**src/rtl/accel_frame_packer.sv**
```systemverilog
// accel_frame_packer: steps the accelerometer axis select X/Y/Z, captures
// one 16-bit sample per axis after a dwell, then streams the three samples
// as a byte frame (A5, SEQ, XL, XH, YL, YH, ZL, ZH[, CHK]) over valid/ready.
// Optional feature macro: FRAME_CHECKSUM_EN appends an XOR checksum byte.
module accel_frame_packer #(
    parameter int DWELL_CYCLES = 4096,
    parameter int DWELL_W      = 13
) (
    input  logic       iSPI_CLK,
    input  logic       iRST,
    input  logic [7:0] iDATA_L,
    input  logic [7:0] iDATA_H,
    output logic [1:0] oDIMENSION,
    output logic [7:0] oTX_DATA,
    output logic       oTX_VALID,
    input  logic       iTX_READY,
    output logic [7:0] oSEQ
);

    typedef enum logic {
        ST_DWELL = 1'b0,
        ST_SEND  = 1'b1
    } state_t;

`ifdef FRAME_CHECKSUM_EN
    localparam logic [3:0] LAST = 4'd8;
`else
    localparam logic [3:0] LAST = 4'd7;
`endif

    localparam logic [DWELL_W-1:0] CNT_LAST = DWELL_W'(DWELL_CYCLES - 1);

    state_t             state_q, state_d;
    logic [DWELL_W-1:0] cnt_q, cnt_d;
    logic [1:0]         dim_q, dim_d;
    logic [3:0]         idx_q, idx_d;
    logic [7:0]         data_q, data_d;
    logic               valid_q, valid_d;
    logic [7:0]         seq_q, seq_d;
    logic [15:0]        smp_x_q, smp_x_d;
    logic [15:0]        smp_y_q, smp_y_d;
    logic [15:0]        smp_z_q, smp_z_d;

    logic [3:0]         idx_nxt;
    logic [7:0]         nxt_byte;
    logic               xfer;

    assign idx_nxt = idx_q + 4'd1;
    assign xfer    = valid_q & iTX_READY;

    // Byte that follows the one currently presented, from frozen samples.
    always_comb begin
        nxt_byte = 8'h00;
        case (idx_nxt)
            4'd1:    nxt_byte = seq_q;
            4'd2:    nxt_byte = smp_x_q[7:0];
            4'd3:    nxt_byte = smp_x_q[15:8];
            4'd4:    nxt_byte = smp_y_q[7:0];
            4'd5:    nxt_byte = smp_y_q[15:8];
            4'd6:    nxt_byte = smp_z_q[7:0];
            4'd7:    nxt_byte = smp_z_q[15:8];
`ifdef FRAME_CHECKSUM_EN
            4'd8:    nxt_byte = seq_q
                              ^ smp_x_q[7:0] ^ smp_x_q[15:8]
                              ^ smp_y_q[7:0] ^ smp_y_q[15:8]
                              ^ smp_z_q[7:0] ^ smp_z_q[15:8];
`endif
            default: nxt_byte = 8'h00;
        endcase
    end

    // Next-state logic for dwell/capture sequencing and frame emission.
    always_comb begin
        state_d = state_q;
        cnt_d   = cnt_q;
        dim_d   = dim_q;
        idx_d   = idx_q;
        data_d  = data_q;
        valid_d = valid_q;
        seq_d   = seq_q;
        smp_x_d = smp_x_q;
        smp_y_d = smp_y_q;
        smp_z_d = smp_z_q;
        case (state_q)
            ST_DWELL: begin
                cnt_d = cnt_q + 1'b1;
                if (cnt_q == CNT_LAST) begin
                    cnt_d = '0;
                    case (dim_q)
                        2'd0:    smp_x_d = {iDATA_H, iDATA_L};
                        2'd1:    smp_y_d = {iDATA_H, iDATA_L};
                        default: smp_z_d = {iDATA_H, iDATA_L};
                    endcase
                    if (dim_q != 2'd2) begin
                        dim_d = dim_q + 2'd1;
                    end else begin
                        state_d = ST_SEND;
                        valid_d = 1'b1;
                        data_d  = 8'hA5;
                        idx_d   = 4'd0;
                    end
                end
            end
            ST_SEND: begin
                if (xfer) begin
                    if (idx_q == LAST) begin
                        valid_d = 1'b0;
                        seq_d   = seq_q + 8'd1;
                        dim_d   = 2'd0;
                        cnt_d   = '0;
                        state_d = ST_DWELL;
                    end else begin
                        idx_d  = idx_nxt;
                        data_d = nxt_byte;
                    end
                end
            end
            default: state_d = ST_DWELL;
        endcase
    end

    // State registers with synchronous active-high reset.
    always_ff @(posedge iSPI_CLK) begin
        if (iRST) begin
            state_q <= ST_DWELL;
            cnt_q   <= '0;
            dim_q   <= 2'd0;
            idx_q   <= 4'd0;
            data_q  <= 8'h00;
            valid_q <= 1'b0;
            seq_q   <= 8'h00;
            smp_x_q <= 16'h0000;
            smp_y_q <= 16'h0000;
            smp_z_q <= 16'h0000;
        end else begin
            state_q <= state_d;
            cnt_q   <= cnt_d;
            dim_q   <= dim_d;
            idx_q   <= idx_d;
            data_q  <= data_d;
            valid_q <= valid_d;
            seq_q   <= seq_d;
            smp_x_q <= smp_x_d;
            smp_y_q <= smp_y_d;
            smp_z_q <= smp_z_d;
        end
    end

    assign oDIMENSION = dim_q;
    assign oTX_DATA   = data_q;
    assign oTX_VALID  = valid_q;
    assign oSEQ       = seq_q;

endmodule

```
**config.mk**
```make
export PLATFORM = ihp-sg13g2
export DESIGN_NAME = accel_frame_packer
export DESIGN_NICKNAME = d
export VERILOG_FILES = /design/src/rtl/accel_frame_packer.sv
export SDC_FILE = /design/constraint.sdc
export NUM_CORES = 1
export LEC_CHECK = 0
export BUFFER_PORTS_ARGS = -buffer_cell sg13g2_buf_1
export CORE_UTILIZATION = 61
export CTS_BUF_LIST = sg13g2_buf_4
export CTS_CLUSTER_SIZE = 8
export DETAILED_ROUTE_END_ITERATION = 6
export PLACE_DENSITY = 0.88
export SYNTH_ARGS = -nofsm -noshare
export SYNTH_HDL_FRONTEND = slang
export SYNTH_SLANG_ARGS = --single-unit
```
**constraint.sdc**
```tcl
create_clock -name iSPI_CLK -period 1.59 [get_ports iSPI_CLK]
set_clock_uncertainty 0.05 [all_clocks]
set_input_delay 0.0795 -clock iSPI_CLK [delete_from_list [all_inputs] [get_ports iSPI_CLK]]
set_output_delay 0.0795 -clock iSPI_CLK [all_outputs]
set_load 0.03 [all_outputs]
```
Word level (Yosys, flattened, before mapping)
Index checks and enable logic that the tools add are counted.
{"block": "word_totals", "in_bits": 19, "out_inout_bits": 19, "wordCells": 74, "register_bits": 85}
{"block": "classes", "add_sub_neg": 4, "reduce_logical": 10, "bitwise": 3, "mux": 30, "n_eq_ne": 17}
{"operator": "one-hot mux 8 bit (7 select lines)", "n": 1}
{"operator": "2-to-1 mux 13 bit", "n": 3}
{"operator": "2-to-1 mux 8 bit", "n": 4}
{"operator": "one-hot mux 13 bit (2 select lines)", "n": 1}
{"operator": "== test 4 x 3 -> 1 bit (second input constant)", "n": 5}
{"operator": "2-to-1 mux 4 bit", "n": 4}
{"operator": "one-hot mux 8 bit (2 select lines)", "n": 1}
{"operator": "adder 13 x 1 -> 13 bit (second input constant)", "n": 1}
{"operator": "== test 13 x 12 -> 1 bit (second input constant)", "n": 1}
{"operator": "AND reduction 3 bit", "n": 4}
{"operator": "AND reduction 4 bit", "n": 3}
{"operator": "inequality test 2 bit (second input constant)", "n": 5}
{"operator": "adder 8 x 1 -> 8 bit (second input constant)", "n": 1}
{"operator": "== test 4 x 2 -> 1 bit (second input constant)", "n": 2}
{"operator": "2-to-1 mux 1 bit", "n": 8}
{"operator": "2-to-1 mux 2 bit", "n": 4}
{"operator": "one-hot mux 4 bit (2 select lines)", "n": 1}
{"operator": "adder 4 x 1 -> 4 bit (second input constant)", "n": 1}
{"operator": "== test 4 x 1 -> 1 bit (second input constant)", "n": 1}
{"operator": "inequality test 2 x 1 -> 1 bit (second input constant)", "n": 2}
{"operator": "one-hot mux 1 bit (2 select lines)", "n": 2}
{"operator": "one-hot mux 2 bit (2 select lines)", "n": 1}
{"operator": "adder 2 x 1 -> 2 bit (second input constant)", "n": 1}
{"operator": "== test 2 x 1 -> 1 bit (second input constant)", "n": 1}
{"operator": "other kinds (5)", "n": 6}

Logic depth before layout (Yosys ltp)
Gate-level depths: netlist (run 1).
{"block": "depth", "word_depth": 6, "depth_mapped": 8, "mapped_depth_nobuf": 5}

Worst setup path before layout (run 1)
OpenSTA, ideal clock, no wires.
{"block": "synth_timing", "path_kind": "flip-flop to flip-flop", "from": "register state_q", "to": "register smp_x_q[6]", "slack_ns": 0.138, "stages_incl_launch_ff": 9, "synth_period_minus_slack_ns": 1.452, "path_buffers": 3, "setup_ns": 0.122, "required_time_ns": 1.418, "arrival_time_ns": 1.280, "cell_sequence": "dfrbpq_1 > buf_16 > nand3b_1 > nor3_2 > a21oi_2 > nor4_2 > buf_8 > buf_16 > mux2_1"}
{"block": "synth_via", "elab_chain_cells": 2}
{"element": "start: declaration", "line_no": "33", "text": "state_t state_q, state_d;"}
{"element": "start signal: assignment", "line_no": "136", "text": "state_q <= state_d;"}
{"element": "inverter 1 bit"}
{"element": "AND reduction 3 bit (no source line)"}
{"element": "end signal: assignment", "line_no": "143", "text": "smp_x_q <= smp_x_d;"}
{"element": "end: declaration", "line_no": "40", "text": "logic [15:0] smp_x_q, smp_x_d;"}
Every way passes these cells.
A chain may end at the register's enable or synchronous reset.

Worst setup path in the final report (run 1)
{"block": "layout_timing", "from": "register cnt_q[4]", "to": "register smp_z_q[4]"}
{"block": "layout_via", "elab_chain_cells": 2}
{"element": "start: declaration", "line_no": "34", "text": "logic [DWELL_W-1:0] cnt_q, cnt_d;"}
{"element": "start signal: assignment", "line_no": "137", "text": "cnt_q <= cnt_d;"}
{"element": "== test 13 x 12 -> 1 bit", "line_no": "87", "text": "if (cnt_q == CNT_LAST) begin"}
{"element": "AND reduction 3 bit (no source line)"}
{"element": "end signal: assignment", "line_no": "145", "text": "smp_z_q <= smp_z_d;"}
{"element": "end: declaration", "line_no": "42", "text": "logic [15:0] smp_z_q, smp_z_d;"}
Every way passes these cells.

==> out/metrics.cfg, run 1 <==
[logic_synthesis]
yosysMostFrequentCell=nand2_1
synth_common_cells=nand2_1, dfrbpq_1, a21oi_1, nor2b_1, buf_1
synth.avg_cell_area_sq_um=16.28
yosysTopAreaCell=dfrbpq_1
ys_warn_count=1
synthCells=509
ys_seq_area_share_pct=50.25
ys_types=34
yosys-top-cells-area=dfrbpq_1, nand2_1, a21oi_1
synthesis.area_sq_mm=0.008286
synth_flop_cell=dfrbpq_1
yosys_register_bits=85
yosysTopAreaCellShare_pct=50.25

[route]
ant_nets=0
wirelength_um=17120
routedWlPerCell_um=24.88
vias=4144
dr.pass1.iters=4
drt_iter0_drc=384
drt-vias-per-instance=6.023
drc=0

[pwr]
ir_drop_mv=6.278
pwr_density_cell_mw_per_mm2=401.6
leakagePower_nw=260.5

[run_status]
failed_checks=max-fanout violations
status=finished with violations

[floorplanning]
well_tap_count=0
die-width_um=151.6
row_count=30
dieArea_sq_mm=0.02297
core_area_sq_mm=0.01317
pin_count=38
initial_core_util_pct=62.91
die_h_um=151.6

[sta]
maxSlewHeadroom_pct=85.17
drv_slew=0
achievable-frequency_mhz=671.7
worst_slew_pin_slew_ps=372.0
setup_viol=0
period_needed_ps=1489
hold_viol_final=0
finalCritPeriodShare_pct=93.63
fanout_violations=1

[min_path]
hold_start=iRST
hold-path-cell-count=3
min_path_type=input port to flip-flop
min_to=smp_x_q[10]

[cts]
clk_latency_ps=290
cts_sinks=85
root_buffer=buf_4
clk_pin_slew_ps=50
htree_levels=4
numCtsBuffers=17
cts_tree=built
clock_path_buffers=2

[critical_path]
cp_slowest_cell=nand3_1
path_class=flip-flop to flip-flop
required_ps=1710
rr_startpoint=cnt_q[4]
cpPeakStageDelay_ps=290
cp_max_fo=8
path_cells=nand4_1 > nor3_2 > buf_1 > nand3_1 > buf_2 > nand2_1 > a21oi_1
end_kind=flip-flop
r2r_slack_ps=100
r2r_cells=7
startpoint_type=flip-flop
worstPathArrival_ps=1610
worstReg2RegEnd=smp_z_q[4]

[cells_and_area]
drive_gt1_share_pct=4.215
finish.utilization_pct=74.13
fin_nets=698
area_growth_pct=17.85
final_cells=688
antennaDiodeCount=0

[grt]
grt_util_all_layers_pct=10.35
grt-ovfl-total=0
antenna_found_initial=0
grt_max_degree=17
grt_pass1_wl_um=27160
grt_pass1_vias=4006

[placed_design]
dpl.cell_count=642
detailed_place_hpwl_um=13300
io_buffers=37
gp_congestion=0.4919

[job]
maxCapViolCount=0

## per-layer routing
layer   track usage, %  wire, um  vias to the layer above
Metal2           28.29      9038                     1855
Metal4          0.6901      1329                        5
Metal3           14.25      6705                      207
Metal1               -         -                     2077
Metal5               0        42                        -
## cell usage in the layout (no fill, tap or decap), types with 18 or more instances in the layout
master     n
buf_4     18
a21oi_1   62
nand3_1   22
inv_1     21
nor2b_1   41
tiehi     85
nor2_1    27
o21ai_1   18
nand2_1   86
mux2_1    26
dfrbpq_1  85
buf_1     83
## flip-flops by register name, summed over array words and instances, names as in the netlist
register	flops
cnt_q	13
idx_q	4
oDIMENSION	2
oSEQ	8
oTX_DATA	8
oTX_VALID	1
smp_x_q	16
smp_y_q	16
smp_z_q	16
state_q	1
## worst max-delay path by stage
stage | start | end | slack, ps
after floorplan | state_q | smp_x_q[6] | 140
after global placement | cnt_q[3] | smp_x_q[3] | 160
after detailed placement | cnt_q[4] | smp_x_q[12] | 100
after CTS | cnt_q[4] | smp_x_q[12] | 90
after global routing | cnt_q[0] | smp_x_q[12] | -10
final | cnt_q[4] | smp_z_q[4] | 100
## worst max-delay path: cells and delay by family, from the launching register on
kind | cells | cell delay (ps)
AOI/OAI and AO/OA | 1 | 60
buffers and inverters | 2 | 320
DFF | 1 | 240
and+or+nand+nor | 4 | 690
## stage by stage
step	worst slack, ps	power (mW)	hold slack [ps]	setup TNS [ps]	area, sq um
floorplan	138.5	2.984	139.9	0	8896
global placement	158.7	3.018	210.0	0	9172
detailed placement	97.32	3.021	233.3	0	9172
CTS	87.22	3.932	53.00	0	9740
global route	-12.06	4.030	57.40	-14.11	9765
finish	101.3	3.922	65.44	0	9765
## logic make-up (layout without fill, tap and decap cells)
logic type | after synthesis | in the layout | share of synthesized area [%]
xor+xnor | 7 | 7 | 1.226
other cells | 1 | 85 | 0.08759
compound gates | 100 | 100 | 11.67
flops | 85 | 85 | 50.25
simple gates | 242 | 242 | 25.49
mux | 27 | 27 | 6.153
buf+inv | 47 | 142 | 5.124
## timing repair
action,4_1_cts,5_1_grt
hold buffers,16,0
setup buffers,0,2
endpoints found under the setup margin,0,14
hold endpoints to repair,32,0
gates resized for setup,0,3
## layout make-up
cell class / count / area (sq um)
flip-flops and latches: 85 / 4164
fillers: 572 / 3407
multi-input cells: 376 / 3694
clock buffers: 17 / 246.8
tie cells: 85 / 616.9
repair buffers: 104 / 929.0
clock inverters: 11 / 59.88
inverters: 10 / 54.43
## report_power, final
group          switching, mW  internal [mW]  total [mW]
Sequential           0.00373           2.89        2.89
Clock                  0.500          0.411       0.911
Combinational         0.0748         0.0466       0.122
Total                  0.578           3.34        3.92
Power figures use the tool's default switching activity.
==> run 2, diff against run 1 <==
--- a/config.mk
+++ b/config.mk
@@ -6,11 +6,11 @@
 export NUM_CORES = 1
 export LEC_CHECK = 0
 export BUFFER_PORTS_ARGS = -buffer_cell sg13g2_buf_1
-export CORE_UTILIZATION = 61
+export CORE_UTILIZATION = 35
 export CTS_BUF_LIST = sg13g2_buf_4
 export CTS_CLUSTER_SIZE = 8
 export DETAILED_ROUTE_END_ITERATION = 6
-export PLACE_DENSITY = 0.88
+export PLACE_DENSITY = 0.57
 export SYNTH_ARGS = -nofsm -noshare
 export SYNTH_HDL_FRONTEND = slang
 export SYNTH_SLANG_ARGS = --single-unit
==> out/metrics.cfg, run 2 (same netlist as run 1, synthesis figures left out) <==
[route]
dr.pass1.iters=4  ; unchanged
vias=3932  ; -5.1%
drc=0  ; unchanged
wirelength_um=17430  ; +1.8%
drt_iter0_drc=189  ; -51%
routedWlPerCell_um=25.29  ; +1.7%
ant_nets=0  ; unchanged
drt-vias-per-instance=5.707  ; -5.3%

[floorplanning]
die-width_um=188.9  ; +25%
core_area_sq_mm=0.02322  ; +76%
die_h_um=188.9  ; +25%
pin_count=38  ; unchanged
well_tap_count=0  ; unchanged
row_count=40  ; +33%
initial_core_util_pct=35.68  ; -27 points
dieArea_sq_mm=0.03567  ; +55%

[critical_path]
path_class=flip-flop to flip-flop
required_ps=1720  ; about the same
crit_family=buffers and inverters
end_kind=flip-flop
cp_slowest_cell=and3_1
cp_max_fo=8  ; unchanged
path_buf_inv=3  ; +1
path_cells=buf_1 > and3_1 > a21oi_2 > nor4_2 > buf_8 > buf_2 > mux2_1
startpoint_type=flip-flop
worstPathArrival_ps=1620  ; about the same
cpPeakStageDelay_ps=230  ; -60 ps

[cts]
htree_levels=4  ; unchanged
clk_pin_slew_ps=50  ; about the same
root_buffer=buf_4
clock_path_buffers=2  ; unchanged
clk_latency_ps=300  ; about the same
cts_sinks=85  ; unchanged
cts_tree=built
numCtsBuffers=17  ; unchanged

[run_status]
failed_checks=max-fanout violations
status=finished with violations

[cells_and_area]
largestRegisters=smp_x_q: 16 flops, smp_y_q: 16 flops, smp_z_q: 16 flops
multi_input_area_sq_mm=0.003692  ; about the same
num-fill-cells=1476  ; +160%
seqCellArea_sq_mm=0.004166  ; about the same
finish.utilization_pct=42.36  ; -32 points
drive_gt1_share_pct=5.660  ; +1.4 points
antennaDiodeCount=0  ; unchanged
final_cell_mix=nand2_1, tiehi, dfrbpq_1
fin_nets=699  ; +0.14%
final_common_cell=nand2_1
area_growth_pct=18.72

[min_path]
min_path_type=input port to flip-flop

[grt]
antenna_found_initial=0  ; unchanged
grt_util_all_layers_pct=6.854  ; -3.5 points
grt_pass1_vias=4106  ; +2.5%
grt-ovfl-total=0  ; unchanged
grt_max_degree=17  ; unchanged
grt_pass1_wl_um=27620  ; +1.7%

[pwr]
ir_drop_mv=7.830  ; +25%
leakagePower_nw=862.7  ; +230%
power_mw=3.917  ; -0.12%
pwr_density_cell_mw_per_mm2=398.2  ; -0.86%

[sta]
worst_slew_pin_slew_ps=371.4  ; -0.5386 ps
setup_viol=0  ; unchanged
hold_viol_final=0  ; unchanged
fanout_violations=1  ; unchanged
achievable-frequency_mhz=671.1  ; about the same
drv_slew=0  ; unchanged
maxSlewHeadroom_pct=85.19  ; about the same
finalCritPeriodShare_pct=93.71  ; about the same
period_needed_ps=1490  ; +1.365 ps

[placed_design]
gp_congestion=0.5306  ; +7.9%
io_buffers=37  ; unchanged
detailed_place_hpwl_um=13940  ; +4.8%

[job]
maxCapViolCount=0  ; unchanged

==> run 2: cell count changes in the layout (fill, tap and decap cells not counted), moves of 2 or more <==
cell and delta:
buf_4 +2, buf_8 +2, buf_1 -9, buf_2 +5
==> run 2: area by class of cell <==
cell class,instances,share of cell area (%)
sequential,85,42.35
multi-input combinational,376,37.53
timing repair buffer,105,10.18
tie,85,6.271
clock buffer,17,2.508
clock inverter,11,0.6086
inverter,10,0.5533
==> run 2: routing by layer <==
metal,wire [um],global-route usage (%),share of wire (%),vias to the layer above
Metal3,7585,10.68,44,109
Metal2,8843,16.95,51,1738
Metal1,-,-,-,2083
Metal5,5,0,0.029,-
Metal4,994,0.5371,5.7,2
==> run 2: worst paths after layout <==
kind / start / end / slack, ps / depth (start not counted)
max reg2reg: state_q / smp_x_q[4] / 100 / 7
max: state_q / smp_x_q[4] / 100 / 7
min reg2reg: cnt_q[12] / cnt_q[12] / 230 / 2
min: iTX_READY / idx_q[1] / 100 / 4
==> run 2: power by group <==
group          switching [mW]  internal (mW)
registers             0.00353           2.89
logic                  0.0727         0.0473
clock network           0.496          0.411
==> run 2: repair_timing <==
item,in CTS,in global routing
gates resized for setup,0,4
setup endpoints to repair,0,24
setup buffers,0,1
hold buffers,17,0
hold endpoints to repair,33,0
==> run 2: tightest hold or removal path, cell delays in order <==
cell and delay [ps]:
buf_1 80, and3_1 150, nand2_1 50, a221oi_1 60
==> run 2: metrics by stage <==
step / cell area [sq um] / cells / hold WS (ps) / setup WS, ps / TNS [ps]
2_1_floorplan: 8896 / 593 / 139.9 / 138.5 / 0
3_3_place_gp: 9235 / 643 / 214.6 / 131.2 / 0
3_5_place_dp: 9235 / 643 / 223.9 / 64.68 / 0
4_1_cts: 9820 / 688 / 80.84 / 32.56 / 0
5_1_grt: 9838 / 689 / 91.05 / -9.268 / -9.268
6_report: 9838 / 689 / 100.5 / 99.97 / 0
==> run 3, diff against run 2 <==
--- a/config.mk
+++ b/config.mk
@@ -5,6 +5,7 @@
 export SDC_FILE = /design/constraint.sdc
 export NUM_CORES = 1
 export LEC_CHECK = 0
+export ABC_AREA = 1
 export BUFFER_PORTS_ARGS = -buffer_cell sg13g2_buf_1
 export CORE_UTILIZATION = 35
 export CTS_BUF_LIST = sg13g2_buf_4
==> out/metrics.cfg, run 3 <==
[cells_and_area]
finish.utilization_pct=43.78  ; +1.4 points
final_common_cell=nor2_1
fin_nets=766  ; +9.6%
antennaDiodeCount=0  ; unchanged
final_cell_mix=nor2_1, tiehi, buf_1
num-fill-cells=1398  ; -5.3%
drive_gt1_share_pct=8.995  ; +3.3 points
area_growth_pct=20.77
largestRegisters=smp_x_q: 16 flops, smp_y_q: 16 flops, smp_z_q: 16 flops

[cts]
numCtsBuffers=17  ; unchanged
htree_levels=4  ; unchanged
root_buffer=buf_4
clk_pin_slew_ps=50  ; about the same
cts_sinks=85  ; unchanged
clk_latency_ps=310  ; about the same
cts_tree=built
clock_path_buffers=2  ; unchanged

[run_status]
failed_checks=max-fanout violations
status=finished with violations

[critical_path]
r2r_slack_ps=90  ; about the same
crit_path_frequent_cell=nand3_1
r2r_cells=9  ; +2
cpPeakStageDelay_ps=260  ; +30 ps
worstPathArrival_ps=1620  ; about the same
crit_family=simple AND/OR/NAND/NOR gates
worstReg2RegEnd=idx_q[2]
startpoint_type=flip-flop
path_class=flip-flop to flip-flop
required_ps=1710  ; about the same
path_buf_inv=3  ; unchanged
end_kind=flip-flop
rr_startpoint=idx_q[1]
cp_slowest_cell=dfrbpq_1
cp_max_fo=8  ; unchanged
path_cells=nand3_1 > nor2_2 > inv_1 > a21oi_1 > inv_2 > buf_1 > nand3_1 > nand2_1 > nor2_1

[logic_synthesis]
synth.avg_cell_area_sq_um=14.53  ; -11%
yosysTopAreaCellShare_pct=51.37  ; +1.1 points
ys_seq_area_share_pct=51.37  ; +1.1 points
yosysMostFrequentCell=nor2_1
synth_common_cells=nor2_1, dfrbpq_1, nand2_1, nor3_1, inv_1
yosys_register_bits=85  ; unchanged
synthCells=558  ; +9.6%
synthesis.area_sq_mm=0.008107  ; -2.2%
synth_flop_cell=dfrbpq_1
yosysTopAreaCell=dfrbpq_1
ys_types=27  ; -21%
yosys-top-cells-area=dfrbpq_1, nor2_1, nand2_1
ys_warn_count=1  ; unchanged

[min_path]
hold_start=iTX_READY
min_to=cnt_q[6]
min_path_type=input port to flip-flop
hold-path-cell-count=4  ; unchanged

[grt]
grt_util_all_layers_pct=6.537  ; -0.32 points
grt-ovfl-total=0  ; unchanged
grt_pass1_vias=4056  ; -1.2%
grt_max_degree=17  ; unchanged
grt_pass1_wl_um=25800  ; -6.6%
antenna_found_initial=0  ; unchanged

[floorplanning]
dieArea_sq_mm=0.03504  ; -1.8%
core_area_sq_mm=0.02236  ; -3.7%
row_count=39  ; -2.5%
pin_count=38  ; unchanged
die_h_um=187.2  ; -0.89%
well_tap_count=0  ; unchanged
initial_core_util_pct=36.25  ; +0.57 points
die-width_um=187.2  ; -0.89%

[sta]
hold_viol_final=0  ; unchanged
finalCritPeriodShare_pct=94.22  ; +0.51 points
fanout_violations=1  ; unchanged
holdWs_ps=66.83  ; -33.64 ps
setup_viol=0  ; unchanged
period_needed_ps=1498  ; +8.090 ps
maxSlewHeadroom_pct=88.66  ; +3.5 points
achievable-frequency_mhz=667.5  ; -0.54%
worst_slew_pin_slew_ps=284.3  ; -87.13 ps
drv_slew=0  ; unchanged

[route]
drt_iter0_drc=142  ; -25%
drt-vias-per-instance=5.222  ; -8.5%
routedWlPerCell_um=21.32  ; -16%
dr.pass1.iters=4  ; unchanged
wirelength_um=16120  ; -7.5%
ant_nets=0  ; unchanged
vias=3948  ; +0.41%
drc=0  ; unchanged

[pwr]
ir_drop_mv=8.538  ; +9.0%
pwr_density_cell_mw_per_mm2=400.4  ; +0.56%
leakagePower_nw=814.3  ; -5.6%

[job]
maxCapViolCount=0  ; unchanged

[placed_design]
io_buffers=37  ; unchanged
detailed_place_hpwl_um=12840  ; -7.9%
gp_congestion=0.5080  ; -4.3%

run 3: worst max-delay path by stage:
stage             start  slack, ps  cells after the start     endpoint
6_report       idx_q[1]         90                      9     idx_q[2]
5_1_grt        idx_q[1]        -80                      9     idx_q[2]
2_1_floorplan  cnt_q[0]        160                     11   smp_z_q[0]
4_1_cts        idx_q[0]         30                     11  oTX_DATA[4]
3_3_place_gp   idx_q[0]         40                     11  oTX_DATA[4]
3_5_place_dp   idx_q[0]         50                     11  oTX_DATA[4]
run 3: final cells by class:
| cell class | count | area, sq um | area share [%] |
|---|---|---|---|
| clock buffers | 17 | 246.8 | 2.520 |
| clock inverters | 11 | 59.88 | 0.6116 |
| inverters | 47 | 270.3 | 2.761 |
| multi-input cells | 398 | 3402 | 34.75 |
| flip-flops and latches | 85 | 4169 | 42.59 |
| tie cells | 85 | 616.9 | 6.301 |
| repair buffers | 113 | 1025 | 10.47 |
run 3: kinds of logic after synthesis:
kind of cell | after synthesis | synth area share (%)
AO/OA/AOI/OAI | 43 | 5.009
XOR/XNOR | 1 | 0.1791
buffers and inverters | 74 | 6.849
flip-flops | 85 | 51.37
other | 1 | 0.08953
AND/OR/NAND/NOR | 354 | 36.51
run 3: stage by stage:
stage / power [mW] / setup WS (ps) / cell area [sq um] / setup TNS (ps) / cells
2_1_floorplan: 2.978 / 164.5 / 8716 / 0 / 642
3_3_place_gp: 3.014 / 44.09 / 9076 / 0 / 700
3_5_place_dp: 3.015 / 54.32 / 9076 / 0 / 700
4_1_cts: 3.950 / 26.31 / 9660 / 0 / 745
5_1_grt: 4.054 / -83.22 / 9791 / -181.1 / 756
6_report: 3.920 / 91.88 / 9791 / 0 / 756
run 3: worst reg2reg max path, stage delays in order, from the launching register on:
cell      delay [ps]
dfrbpq_1         260
nand3_1          180
nor2_2           150
inv_1             50
a21oi_1          180
inv_2            130
buf_1            150
nand3_1           60
nand2_1           60
nor2_1            90
run 3: power breakdown:
group / total (mW) / internal, mW / switching [mW]
clock: 0.917 / 0.411 / 0.505
combinational: 0.113 / 0.0411 / 0.0715
sequential: 2.89 / 2.89 / 0.00308
run 3: what timing repair did:
action / CTS / global route
gates resized for setup: 0 / 15
endpoints found under the hold margin: 49 / 0
setup buffers: 0 / 11
hold buffers: 17 / 0
endpoints found under the setup margin: 0 / 45
run 3: routing by layer:
metal | up-vias | wire, um | GRT usage (%)
Metal1 | 2171 | - | -
Metal2 | 1714 | 8509 | 16.03
Metal3 | 63 | 7293 | 10.65
Metal4 | 0 | 318 | 0
Metal5 | - | 0 | 0
